`config.mk`:
```
export PLATFORM = asap7
export DESIGN_NAME = vga_axil_slave
export DESIGN_NICKNAME = d
export VERILOG_FILES = /design/src/rtl/vga_axil_slave.sv
export SDC_FILE = /design/constraint.sdc
export NUM_CORES = 1
export LEC_CHECK = 0
export ABC_CLOCK_PERIOD_IN_PS = 274
export BUFFER_PORTS_ARGS = -buffer_cell BUFx2_ASAP7_75t_R
export CAP_MARGIN = 10
export CORE_MARGIN = 1.5
export CORE_UTILIZATION = 50
export CORNER = TC
export CTS_CLUSTER_DIAMETER = 25
export CTS_CLUSTER_SIZE = 20
export DETAILED_ROUTE_END_ITERATION = 8
export GPL_ROUTABILITY_DRIVEN = 0
export GPL_TIMING_DRIVEN = 0
export PLACE_DENSITY = 0.78
export REMOVE_ABC_BUFFERS = 1
export SLEW_MARGIN = 20
export SYNTH_ARGS = -nofsm -noshare
export SYNTH_HDL_FRONTEND = slang
export SYNTH_SLANG_ARGS = --single-unit
```
`constraint.sdc`:
```
# times in ps, capacitances in fF
create_clock -name clk_i -period 274 [get_ports clk_i]
set_clock_uncertainty 10 [all_clocks]
set_input_delay 41.1 -clock clk_i [delete_from_list [all_inputs] [get_ports clk_i]]
set_output_delay 41.1 -clock clk_i [all_outputs]
set_load 1 [all_outputs]
```
`src/rtl/vga_axil_slave.sv`:
```
`default_nettype none
// ============================================================================
// Module   : vga_axil_slave
// Purpose  : AXI4-Lite slave front-end for the VGA text controller. Terminates
//            the five AXI-Lite channels and converts them into the strobe
//            interface of the VGA top: registered write address/data/strobe
//            with a one-cycle write pulse, and a registered read address with
//            a one-cycle read request. Read data is captured a fixed number
//            of cycles after the request and returned on the R channel.
// Ports    : clk_i, rst_i               - clock, synchronous active-high reset
//            s_axil_aw*/w*/b*           - AXI-Lite write channels
//            s_axil_ar*/r*              - AXI-Lite read channels
//            axil_waddr_o/wdata_o/wstrb_o, axil_wready_o - write strobe side
//            axil_raddr_o, axil_rreq_o, axil_rdata_i     - read strobe side
// Options  : VGA_AXIL_SLVERR_EN - decode addresses and answer SLVERR for
//            accesses outside the text buffer / colour registers / font map.
// Revision : 1.0 - initial release
// ============================================================================
module vga_axil_slave #(
  parameter int C_AXI_DATA_WIDTH = 32,
  parameter int C_AXI_ADDR_WIDTH = 15,
  parameter int READ_LATENCY     = 2
) (
  input  logic                            clk_i,
  input  logic                            rst_i,
  input  logic                            s_axil_awvalid,
  output logic                            s_axil_awready,
  input  logic [C_AXI_ADDR_WIDTH-1:0]     s_axil_awaddr,
  input  logic                            s_axil_wvalid,
  output logic                            s_axil_wready,
  input  logic [C_AXI_DATA_WIDTH-1:0]     s_axil_wdata,
  input  logic [C_AXI_DATA_WIDTH/8-1:0]   s_axil_wstrb,
  output logic                            s_axil_bvalid,
  input  logic                            s_axil_bready,
  output logic [1:0]                      s_axil_bresp,
  input  logic                            s_axil_arvalid,
  output logic                            s_axil_arready,
  input  logic [C_AXI_ADDR_WIDTH-1:0]     s_axil_araddr,
  output logic                            s_axil_rvalid,
  input  logic                            s_axil_rready,
  output logic [C_AXI_DATA_WIDTH-1:0]     s_axil_rdata,
  output logic [1:0]                      s_axil_rresp,
  output logic [C_AXI_ADDR_WIDTH-1:0]     axil_waddr_o,
  output logic [C_AXI_DATA_WIDTH-1:0]     axil_wdata_o,
  output logic [C_AXI_DATA_WIDTH/8-1:0]   axil_wstrb_o,
  output logic                            axil_wready_o,
  output logic [C_AXI_ADDR_WIDTH-1:0]     axil_raddr_o,
  output logic                            axil_rreq_o,
  input  logic [C_AXI_DATA_WIDTH-1:0]     axil_rdata_i
);

  localparam logic [1:0] RESP_OKAY   = 2'b00;
  localparam logic [1:0] RESP_SLVERR = 2'b10;

  typedef enum logic [1:0] {
    S_IDLE = 2'd0,
    S_WAIT = 2'd1,
    S_RESP = 2'd2
  } rd_state_t;

  // --------------------------------------------------------------------------
  // Write path
  // --------------------------------------------------------------------------
  logic                          aw_full_q;
  logic [C_AXI_ADDR_WIDTH-1:0]   awaddr_q;
  logic                          w_full_q;
  logic [C_AXI_DATA_WIDTH-1:0]   wdata_q;
  logic [C_AXI_DATA_WIDTH/8-1:0] wstrb_q;
  logic                          issued_q;
  logic [1:0]                    bresp_pend_q;
  logic                          bvalid_q;
  logic [1:0]                    bresp_q;
  logic [C_AXI_ADDR_WIDTH-1:0]   waddr_out_q;
  logic [C_AXI_DATA_WIDTH-1:0]   wdata_out_q;
  logic [C_AXI_DATA_WIDTH/8-1:0] wstrb_out_q;
  logic                          wpulse_q;

  logic wr_ok;
  logic rd_ok;
  logic w_issue;

`ifdef VGA_AXIL_SLVERR_EN
  // bit14: text buffer (600 words); bit13: colour registers; else font memory
  assign wr_ok = awaddr_q[14] ? (awaddr_q[13:0] < 14'h0960) :
                 awaddr_q[13] ? (awaddr_q[12:0] <= 13'h0014) : 1'b1;
  assign rd_ok = s_axil_araddr[14] ? (s_axil_araddr[13:0] < 14'h0960) :
                 s_axil_araddr[13] ? (s_axil_araddr[12:0] <= 13'h0014) : 1'b1;
`else
  assign wr_ok = 1'b1;
  assign rd_ok = 1'b1;
`endif

  // The VGA top re-samples the write outputs one cycle after the pulse, so a
  // new issue is suppressed in the cycle directly after an issue. That same
  // gap lets bvalid be raised one cycle after the pulse without the issue
  // condition missing a response that is still in flight.
  assign w_issue = aw_full_q & w_full_q & (~bvalid_q | s_axil_bready) & ~issued_q;

  assign s_axil_awready = ~aw_full_q;
  assign s_axil_wready  = ~w_full_q;
  assign s_axil_bvalid  = bvalid_q;
  assign s_axil_bresp   = bresp_q;
  assign axil_waddr_o   = waddr_out_q;
  assign axil_wdata_o   = wdata_out_q;
  assign axil_wstrb_o   = wstrb_out_q;
  assign axil_wready_o  = wpulse_q;

  always_ff @(posedge clk_i) begin
    if (rst_i) begin
      aw_full_q    <= 1'b0;
      awaddr_q     <= '0;
      w_full_q     <= 1'b0;
      wdata_q      <= '0;
      wstrb_q      <= '0;
      issued_q     <= 1'b0;
      bresp_pend_q <= RESP_OKAY;
      bvalid_q     <= 1'b0;
      bresp_q      <= RESP_OKAY;
      waddr_out_q  <= '0;
      wdata_out_q  <= '0;
      wstrb_out_q  <= '0;
      wpulse_q     <= 1'b0;
    end else begin
      // Holding flags cannot be set and cleared in the same cycle: an issue
      // needs the flag set, which also deasserts the channel's ready.
      if (s_axil_awvalid && !aw_full_q) begin
        aw_full_q <= 1'b1;
        awaddr_q  <= s_axil_awaddr;
      end else if (w_issue) begin
        aw_full_q <= 1'b0;
      end

      if (s_axil_wvalid && !w_full_q) begin
        w_full_q <= 1'b1;
        wdata_q  <= s_axil_wdata;
        wstrb_q  <= s_axil_wstrb;
      end else if (w_issue) begin
        w_full_q <= 1'b0;
      end

      issued_q <= w_issue;
      wpulse_q <= w_issue & wr_ok;

      if (w_issue) begin
        bresp_pend_q <= wr_ok ? RESP_OKAY : RESP_SLVERR;
        if (wr_ok) begin
          waddr_out_q <= awaddr_q;
          wdata_out_q <= wdata_q;
          wstrb_out_q <= wstrb_q;
        end
      end

      if (issued_q) begin
        bvalid_q <= 1'b1;
        bresp_q  <= bresp_pend_q;
      end else if (s_axil_bready) begin
        bvalid_q <= 1'b0;
      end
    end
  end

  // --------------------------------------------------------------------------
  // Read path
  // --------------------------------------------------------------------------
  rd_state_t                   state_q;
  rd_state_t                   state_d;
  logic [2:0]                  cnt_q;
  logic [2:0]                  cnt_d;
  logic [C_AXI_ADDR_WIDTH-1:0] raddr_q;
  logic                        rreq_q;
  logic                        rerr_q;
  logic [C_AXI_DATA_WIDTH-1:0] rdata_q;
  logic [1:0]                  rresp_q;
  logic                        ar_hs;

  assign s_axil_arready = (state_q == S_IDLE);
  assign s_axil_rvalid  = (state_q == S_RESP);
  assign s_axil_rdata   = rdata_q;
  assign s_axil_rresp   = rresp_q;
  assign axil_raddr_o   = raddr_q;
  assign axil_rreq_o    = rreq_q;
  assign ar_hs          = s_axil_arvalid & (state_q == S_IDLE);

  always_comb begin
    state_d = state_q;
    cnt_d   = cnt_q;
    case (state_q)
      S_IDLE: begin
        if (s_axil_arvalid) begin
          state_d = S_WAIT;
          cnt_d   = 3'(READ_LATENCY - 1);
        end
      end
      S_WAIT: begin
        if (cnt_q == 3'd0) begin
          state_d = S_RESP;
        end else begin
          cnt_d = cnt_q - 3'd1;
        end
      end
      S_RESP: begin
        if (s_axil_rready) begin
          state_d = S_IDLE;
        end
      end
      default: state_d = S_IDLE;
    endcase
  end

  always_ff @(posedge clk_i) begin
    if (rst_i) begin
      state_q <= S_IDLE;
      cnt_q   <= 3'd0;
      raddr_q <= '0;
      rreq_q  <= 1'b0;
      rerr_q  <= 1'b0;
      rdata_q <= '0;
      rresp_q <= RESP_OKAY;
    end else begin
      state_q <= state_d;
      cnt_q   <= cnt_d;
      rreq_q  <= ar_hs & rd_ok;
      if (ar_hs) begin
        raddr_q <= s_axil_araddr;
        rerr_q  <= ~rd_ok;
      end
      // A rejected read still walks through WAIT so the response timing
      // does not depend on whether the address decoded.
      if (state_q == S_WAIT && cnt_q == 3'd0) begin
        rdata_q <= rerr_q ? '0 : axil_rdata_i;
        rresp_q <= rerr_q ? RESP_SLVERR : RESP_OKAY;
      end
    end
  end

endmodule
`default_nettype wire
```
After elaboration in Yosys (flattened, before gate mapping):

Cells that the tools add are included.

* add/sub/neg operators: 1
* equality and inequality tests: 6
* multiplexer cells: 12
* bitwise operators: 9
* reduce and logical (&&, ||, !) cells: 13

Operators by type and width (number)
* $reduce_bool A2 Y1: 4
* $mux W2: 3
* $mux W3: 2
* $ne A2 B2 Y1 const B: 3
* $pmux W2 S3: 1
* $pmux W3 S2: 1
* $reduce_and A3 Y1: 2
* $mux W1: 5
* $and A1 B1 Y1: 4
* $not A1 Y1: 4
* $logic_and A1 B1 Y1: 3
* $logic_not A3 Y1: 1
* $sub A3 B1 Y3 const B: 1
* $eq A2 B1 Y1 const B: 1
* $eq A2 B2 Y1 const B: 1
* $logic_not A1 Y1: 2
* $logic_not A2 Y1: 1
* $ne A2 B1 Y1 const B: 1
* $or A1 B1 Y1: 1

* register bits: 159
* input port bits: 105
* output and inout port bits: 109
* word-level logic and storage cells: 56

Logic depth before layout (Yosys ltp):

Gate-level depths: netlist (run 1).

* word-level depth: 6
* gate-level depth with buffers: 5
* mapped depth without buffers: 3

Least setup slack after synthesis (run 1):

Ideal clock, no wire load.

* path kind: reg2reg
* start point: register w_full_q
* end point: register waddr_out_q[0] (netlist: axil_waddr_o[0])
* setup time: 21.1 ps
* arrival: 192.2 ps
* data required time: 242.9 ps
* path slack: 50.7 ps
* stages on the path, launching flop included: 6
* path buffers: 2
* cells stage by stage: DFFHQNx1 OR2x2 OR3x1 BUFx6f BUFx12f OAI22x1

* longest elaborated chain between the ends: 3

Ends and longest elaborated chain
* start: declaration: RTL line 66 `logic w_full_q;`
* start signal: assignment: RTL line 112 `w_full_q <= 1'b0;`
* start signal: assignment: RTL line 134 `w_full_q <= 1'b1;`
* start signal: assignment: RTL line 138 `w_full_q <= 1'b0;`
* $and A1 B1 Y1 (3 in a row): RTL line 97 `assign w_issue = aw_full_q & w_full_q & (~bvalid_q | s_axil_bready) & ~issued_q;`
* end signal: assignment: RTL line 147 `waddr_out_q <= awaddr_q;`
* end: declaration: RTL line 73 `logic [C_AXI_ADDR_WIDTH-1:0] waddr_out_q;`

No other way between the ends.
A chain may end at the register's enable or synchronous reset.

Final worst setup path (run 1):

* start point: register state_q[1]
* end point: register rdata_q[25] (netlist: s_axil_rdata[25])

* longest elaborated chain between the ends: 2

Ends and longest elaborated chain
* start: declaration: RTL line 165 `rd_state_t state_q;`
* start signal: assignment: RTL line 220 `state_q <= state_d;`
* $eq A2 B1 Y1: RTL line 229 `if (state_q == S_WAIT && cnt_q == 3'd0) begin`
* $logic_and A1 B1 Y1: RTL line 229
* end signal: assignment: RTL line 230 `rdata_q <= rerr_q ? '0 : axil_rdata_i;`
* end: declaration: RTL line 172 `logic [C_AXI_DATA_WIDTH-1:0] rdata_q;`

No other way between the ends.

==> metrics.cfg, run 1 <==
[run_status]
status = complete, no violations

[route]
post-route-drc-count = 0
vias = 7502
drt-pass1-iter-count = 4
ant_nets = 0
vias_per_cell = 6.52
routed_wl_um = 2300
drtIter0Drc = 131
wl_per_cell_um = 2.00

[power_and_ir_drop]
total_power_mw = 1.79
ir_drop_mv = 5.94
leakagePower_nw = 120
powerDensity_nw_per_um2 = 13900

[timing]
period_share = 0.993
fin_hold_ws_ps = 3.68
period_needed_ps = 272
finalSetupViolations = 0
max-slew-margin-rel = 0.489
fmax_mhz = 3680
setup_ws_ps = 1.97
slew_viol_final = 0
rsz0062_at_grt = true
tightest_slew_ps = 164
hold_viol = 0
fin_tns_setup_ps = 0

[setup_path]
crit-reg2reg-launch = state_q[1]
end_kind = register
reg2reg_depth = 5
start_kind = register
worstPathCellList = BUFx6f, INVx4, BUFx3, OR4x2, AO21x2
startpoint = state_q[1]
critPathKind = reg -> reg
r2r_slack_ps = 2
cp-endpoint = s_axil_rdata[25]
critPathSlowestCell = OR4x2
required_ps = 340
rr_endpoint = s_axil_rdata[25]
worstPathArrival_ps = 338
slowest_delay_ps = 84
worstPathMaxFanout = 33

[yosys]
synth_top_area_share = 0.509
syn_area_um2 = 91.1
synth.largest_area_cell = DFFHQNx1
synth_most_common_cell = DFFHQNx1
ys_seq_elements = 159
synthTopCellsByCount = DFFHQNx1 (159), INVx1 (107), NAND2x1 (68), OA211x2 (67), OAI22x1 (51)
syn-instance-count = 638
synth.area.top_cells = DFFHQNx1 (51%), OA211x2 (8.6%), OAI22x1 (8.2%)
yosys_warnings = 1
ys_types = 27
synth-seq-area-share = 0.509
synthArstFlopShare = 0
synth_ff_type = DFFHQNx1
syn_avg_cell_area_um2 = 0.143

[floorplan]
core_um2 = 178
fp-row-count = 49
initial_core_util = 0.512
die_w_um = 16.5
io_pins = 214
die_y_um = 16.5
die-area_um2 = 272

[placed_design]
place_hpwl_um = 1440
port_buffers = 209
dp_slack_ps = -251

[cts]
cts_buffers = 17
htreeDepth = 4
cts_tree = built
clkLatencyLatePin_ps = 84
path_clk_slew_ps = 19
cts.sinks = 159
cts.path.max_buffers = 2
root_buffer = BUFx4

[finish]
syn_to_final_growth_pct = 41.5
n_antenna_cell = 0
layout.nets = 1144
layout-drive-gt1-share = 0.536
nFillCells = 734

[grt]
grt_overflow = 0
grt_pass1_vias = 7120
grt_pass1_wl_um = 3490
grt_max_degree = 104
grtUsageTotal = 0.0988

[job]
maxCapViolCount = 0

[min_path]
hold_path_class = in -> reg

layout make-up:
class	count	area [um2]	share of cell area
Tie cell	4	0.175	0.00136
Clock inverter	8	0.860	0.00667
Timing Repair Buffer	435	33.7	0.262
Multi-Input combinational cell	311	34.1	0.264
Clock buffer	24	5.64	0.0438
Inverter	110	5.04	0.0391
Timing Repair inverter	1	0.117	0.000905
Sequential cell	159	46.4	0.360
Tap cell	98	2.86	0.0222
per-layer routing:
metal / global-route usage / vias to the layer above / routed length, um
M2: 0.212 / 3870 / 812
M7: 0 / - / 0
M5: 0.0332 / 0 / 104
M1: - / 2946 / -
M3: 0.201 / 565 / 1130
M6: 0 / 0 / 0
M4: 0.0359 / 121 / 261
critical path, delay by kind of cell, from the launching register on:
kind,cells,cell delay (ps)
AO/OA/AOI/OAI,1,48
buffers and inverters,3,49
flip-flops,1,60
AND/OR/NAND/NOR,1,84
cells in the final DEF, fill, tap and decap left out, types with 12 or more instances in the layout:
master      n
BUFx2     402
DFFHQNx1  157
INVx1     107
NAND2x1    68
OA211x2    67
OAI22x1    51
AND5x1     34
NOR2x1     34
AO21x1     19
BUFx10     19
BUFx6f     17
AO21x2     13
BUFx3      12
sequential cells by signal (all words and copies together), names as in the netlist:
name,flops
axil_wdata_o,32
s_axil_rdata,32
wdata_q,32
awaddr_q,15
axil_raddr_o,15
axil_waddr_o,15
axil_wstrb_o,4
wstrb_q,4
cnt_q,3
state_q,2
aw_full_q,1
axil_rreq_o,1
axil_wready_o,1
s_axil_bvalid,1
w_full_q,1
logic make-up after synthesis:
family          Yosys count  synth area share
flops                   159             0.509
compound gates          157             0.210
other cells               1          0.000480
buf+inv                 167             0.117
simple gates            154             0.163
per-stage QoR:
stage / instance area [um2] / util / instances
6_report: 129 / 0.725 / 1150
5_1_grt: 129 / 0.725 / 1150
4_1_cts: 128 / 0.718 / 1139
3_5_place_dp: 106 / 0.598 / 908
3_3_place_gp: 103 / 0.582 / 891
2_1_floorplan: 85.4 / - / 584
power breakdown:
part	internal (mW)	leakage, nW	switching [mW]
Sequential	0.745	35.6	0.0348
Combinational	0.148	75.1	0.122
Clock	0.455	9.75	0.288
Total	1.35	120	0.445
repair_timing:
item,in CTS,in global routing
hold endpoints to repair,102,7
setup endpoints to repair,158,54
setup buffers,10,1
hold buffers,188,7
pin swaps,1,3
resized for setup,13,6
gates cloned,1,1
how the worst min path moves through the flow:
stage	start	to	slack, ps	depth (start not counted)
3_5_place_dp	axil_wdata_o[6]	axil_wdata_o[6]	42	1
6_report	axil_rdata_i[12]	s_axil_rdata[12]	4	4
4_1_cts	axil_rdata_i[12]	s_axil_rdata[12]	0.1	4
3_3_place_gp	axil_wdata_o[14]	axil_wdata_o[14]	43	1
5_1_grt	axil_rdata_i[11]	s_axil_rdata[11]	0.2	4
2_1_floorplan	rst_i	state_q[1]	26	1
Note: power is estimated with default switching activity, not from simulation.
==> run 2, diff against run 1 <==
--- a/config.mk
+++ b/config.mk
@@ -9,14 +9,14 @@
 export BUFFER_PORTS_ARGS = -buffer_cell BUFx2_ASAP7_75t_R
 export CAP_MARGIN = 10
 export CORE_MARGIN = 1.5
-export CORE_UTILIZATION = 50
+export CORE_UTILIZATION = 53
 export CORNER = TC
 export CTS_CLUSTER_DIAMETER = 25
 export CTS_CLUSTER_SIZE = 20
 export DETAILED_ROUTE_END_ITERATION = 8
 export GPL_ROUTABILITY_DRIVEN = 0
 export GPL_TIMING_DRIVEN = 0
-export PLACE_DENSITY = 0.78
+export PLACE_DENSITY = 0.82
 export REMOVE_ABC_BUFFERS = 1
 export SLEW_MARGIN = 20
 export SYNTH_ARGS = -nofsm -noshare
==> run 2 against run 1 <==
  * Largest power group unchanged
  * Maximum frequency grew 1.1%
  * Highest routed layer unchanged
  * Critical path type is now reg -> out
  * Total power is 3.7% lower
  * Global-route usage rose by 0.59 points
==> metrics.cfg, run 2 (synthesis results as in run 1) <==
[timing]
finalSetupViolations = 0
fin_tns_setup_ps = 0
max-slew-margin-rel = 0.510
slew_viol_final = 0
hold_viol = 0
tightest_slew_ps = 157
period_needed_ps = 269
period_share = 0.982
rsz0062_at_grt = true
fmax_mhz = 3720

[route]
post-route-drc-count = 0
drtIter0Drc = 213
vias = 7538
vias_per_cell = 6.68
wl_per_cell_um = 2.06
drt-pass1-iter-count = 4
ant_nets = 0
routed_wl_um = 2320

[setup_path]
worstPathArrival_ps = 218
crit-reg2reg-launch = state_q[0]
slowest_delay_ps = 73
worstPathMaxFanout = 6
critPathSlowestCell = DFFHQNx2
required_ps = 223
worstPathCellList = INVx3, AND2x2, BUFx2
end_kind = output port
r2r_slack_ps = 6
reg2reg_depth = 3
rr_endpoint = s_axil_rdata[22]
startpoint = state_q[1]
start_kind = register
critPathKind = reg -> out

[floorplan]
io_pins = 214
die_y_um = 16.1
core_um2 = 169
die-area_um2 = 260
fp-row-count = 48
die_w_um = 16.1
initial_core_util = 0.538

[cts]
clkLatencyLatePin_ps = 83
htreeDepth = 4
cts.path.max_buffers = 2
root_buffer = BUFx4
cts_tree = built
cts.sinks = 159
path_clk_slew_ps = 17
cts_buffers = 17

[grt]
grt_max_degree = 53
grtUsageTotal = 0.105
grt_overflow = 0
grt_pass1_wl_um = 3570
grt_pass1_vias = 7232

[finish]
nFillCells = 675
final_cell_mix = BUFx2 (389), DFFHQNx1 (157), INVx1 (107)
syn_to_final_growth_pct = 39.0
regArea_um2 = 46.4
final_common_cell = BUFx2
n_antenna_cell = 0
multi_input_area_um2 = 34.1
layout.nets = 1127
fin_util = 0.748
layout-drive-gt1-share = 0.529
final_cells = 1129

[placed_design]
place_hpwl_um = 1460
place_inst = 906
port_buffers = 209

[power_and_ir_drop]
power_frac_seq = 0.452
clockPowerShare = 0.395
total_power_mw = 1.73
p_int_mw = 1.31
powerDensity_nw_per_um2 = 13600
leakagePower_nw = 117
ir_drop_mv = 6.38
power_switching_uw = 415
switching_share = 0.241
pwr-share-comb = 0.152

[min_path]
holdPathEnd = s_axil_rdata[2]
min-delay-start = axil_rdata_i[2]
hold_path_class = in -> reg
whs_path_depth = 4

[job]
maxCapViolCount = 0

[run_status]
status = complete, no violations

-- run 2: area by class of cell --
cell class / instances / share of cell area
sequential: 159 / 0.366
multi-input combinational: 311 / 0.269
timing repair buffer: 418 / 0.255
clock buffer: 25 / 0.0430
inverter: 110 / 0.0395
tap: 96 / 0.0221
clock inverter: 5 / 0.00311
tie: 4 / 0.00138
timing repair inverter: 1 / 0.000691
-- run 2: through the flow --
step | instance area [um2] | setup slack (ps) | hold WS (ps)
final | 127 | 5.05 | 3.37
after detailed placement | 106 | -268 | 42.0
after global placement | 103 | -452 | 42.7
after CTS | 126 | 1.51 | 0.577
after global routing | 127 | -4.40 | 0.0246
after floorplan | 85.4 | -159 | 25.8
-- run 2: worst max path at each step --
stage                     slack (ps)               to
after floorplan                 -159  axil_waddr_o[0]
after global placement          -452  axil_wdata_o[6]
after detailed placement        -268  axil_wdata_o[6]
after CTS                          2    s_axil_rvalid
after global routing              -4    s_axil_rvalid
final                              5    s_axil_rvalid
-- run 2: power groups by stage --
stage | sequential [mW] | clock, mW | combinational [mW]
after floorplan | 0.801 | 0 | 0.127
after global placement | 0.804 | 0 | 0.195
after detailed placement | 0.803 | 0 | 0.209
after CTS | 0.782 | 0.685 | 0.255
after global routing | 0.782 | 0.707 | 0.275
final | 0.781 | 0.682 | 0.263
-- run 2: repair_timing --
item	4_1_cts	5_1_grt
pin swaps	2	1
hold endpoints to repair	102	9
resized for setup	13	1
setup endpoints to repair	157	4
cloned	1	0
setup buffers	7	4
hold buffers	172	9
-- run 2: worst max-delay path, delay by kind of cell, from the launching register on --
family / cells / cell delay [ps]
DFF: 1 / 73
and+or+nand+nor: 1 / 23
buffers and inverters: 2 / 38
-- run 2: routing by layer --
| layer | vias up | global-route usage | wire length (um) |
|---|---|---|---|
| M1 | 2910 | - | - |
| M2 | 3892 | 0.214 | 774 |
| M3 | 609 | 0.217 | 1160 |
| M4 | 127 | 0.0423 | 283 |
| M5 | 0 | 0.0369 | 106 |
| M6 | 0 | 0 | 0 |
| M7 | - | 0 | 0 |
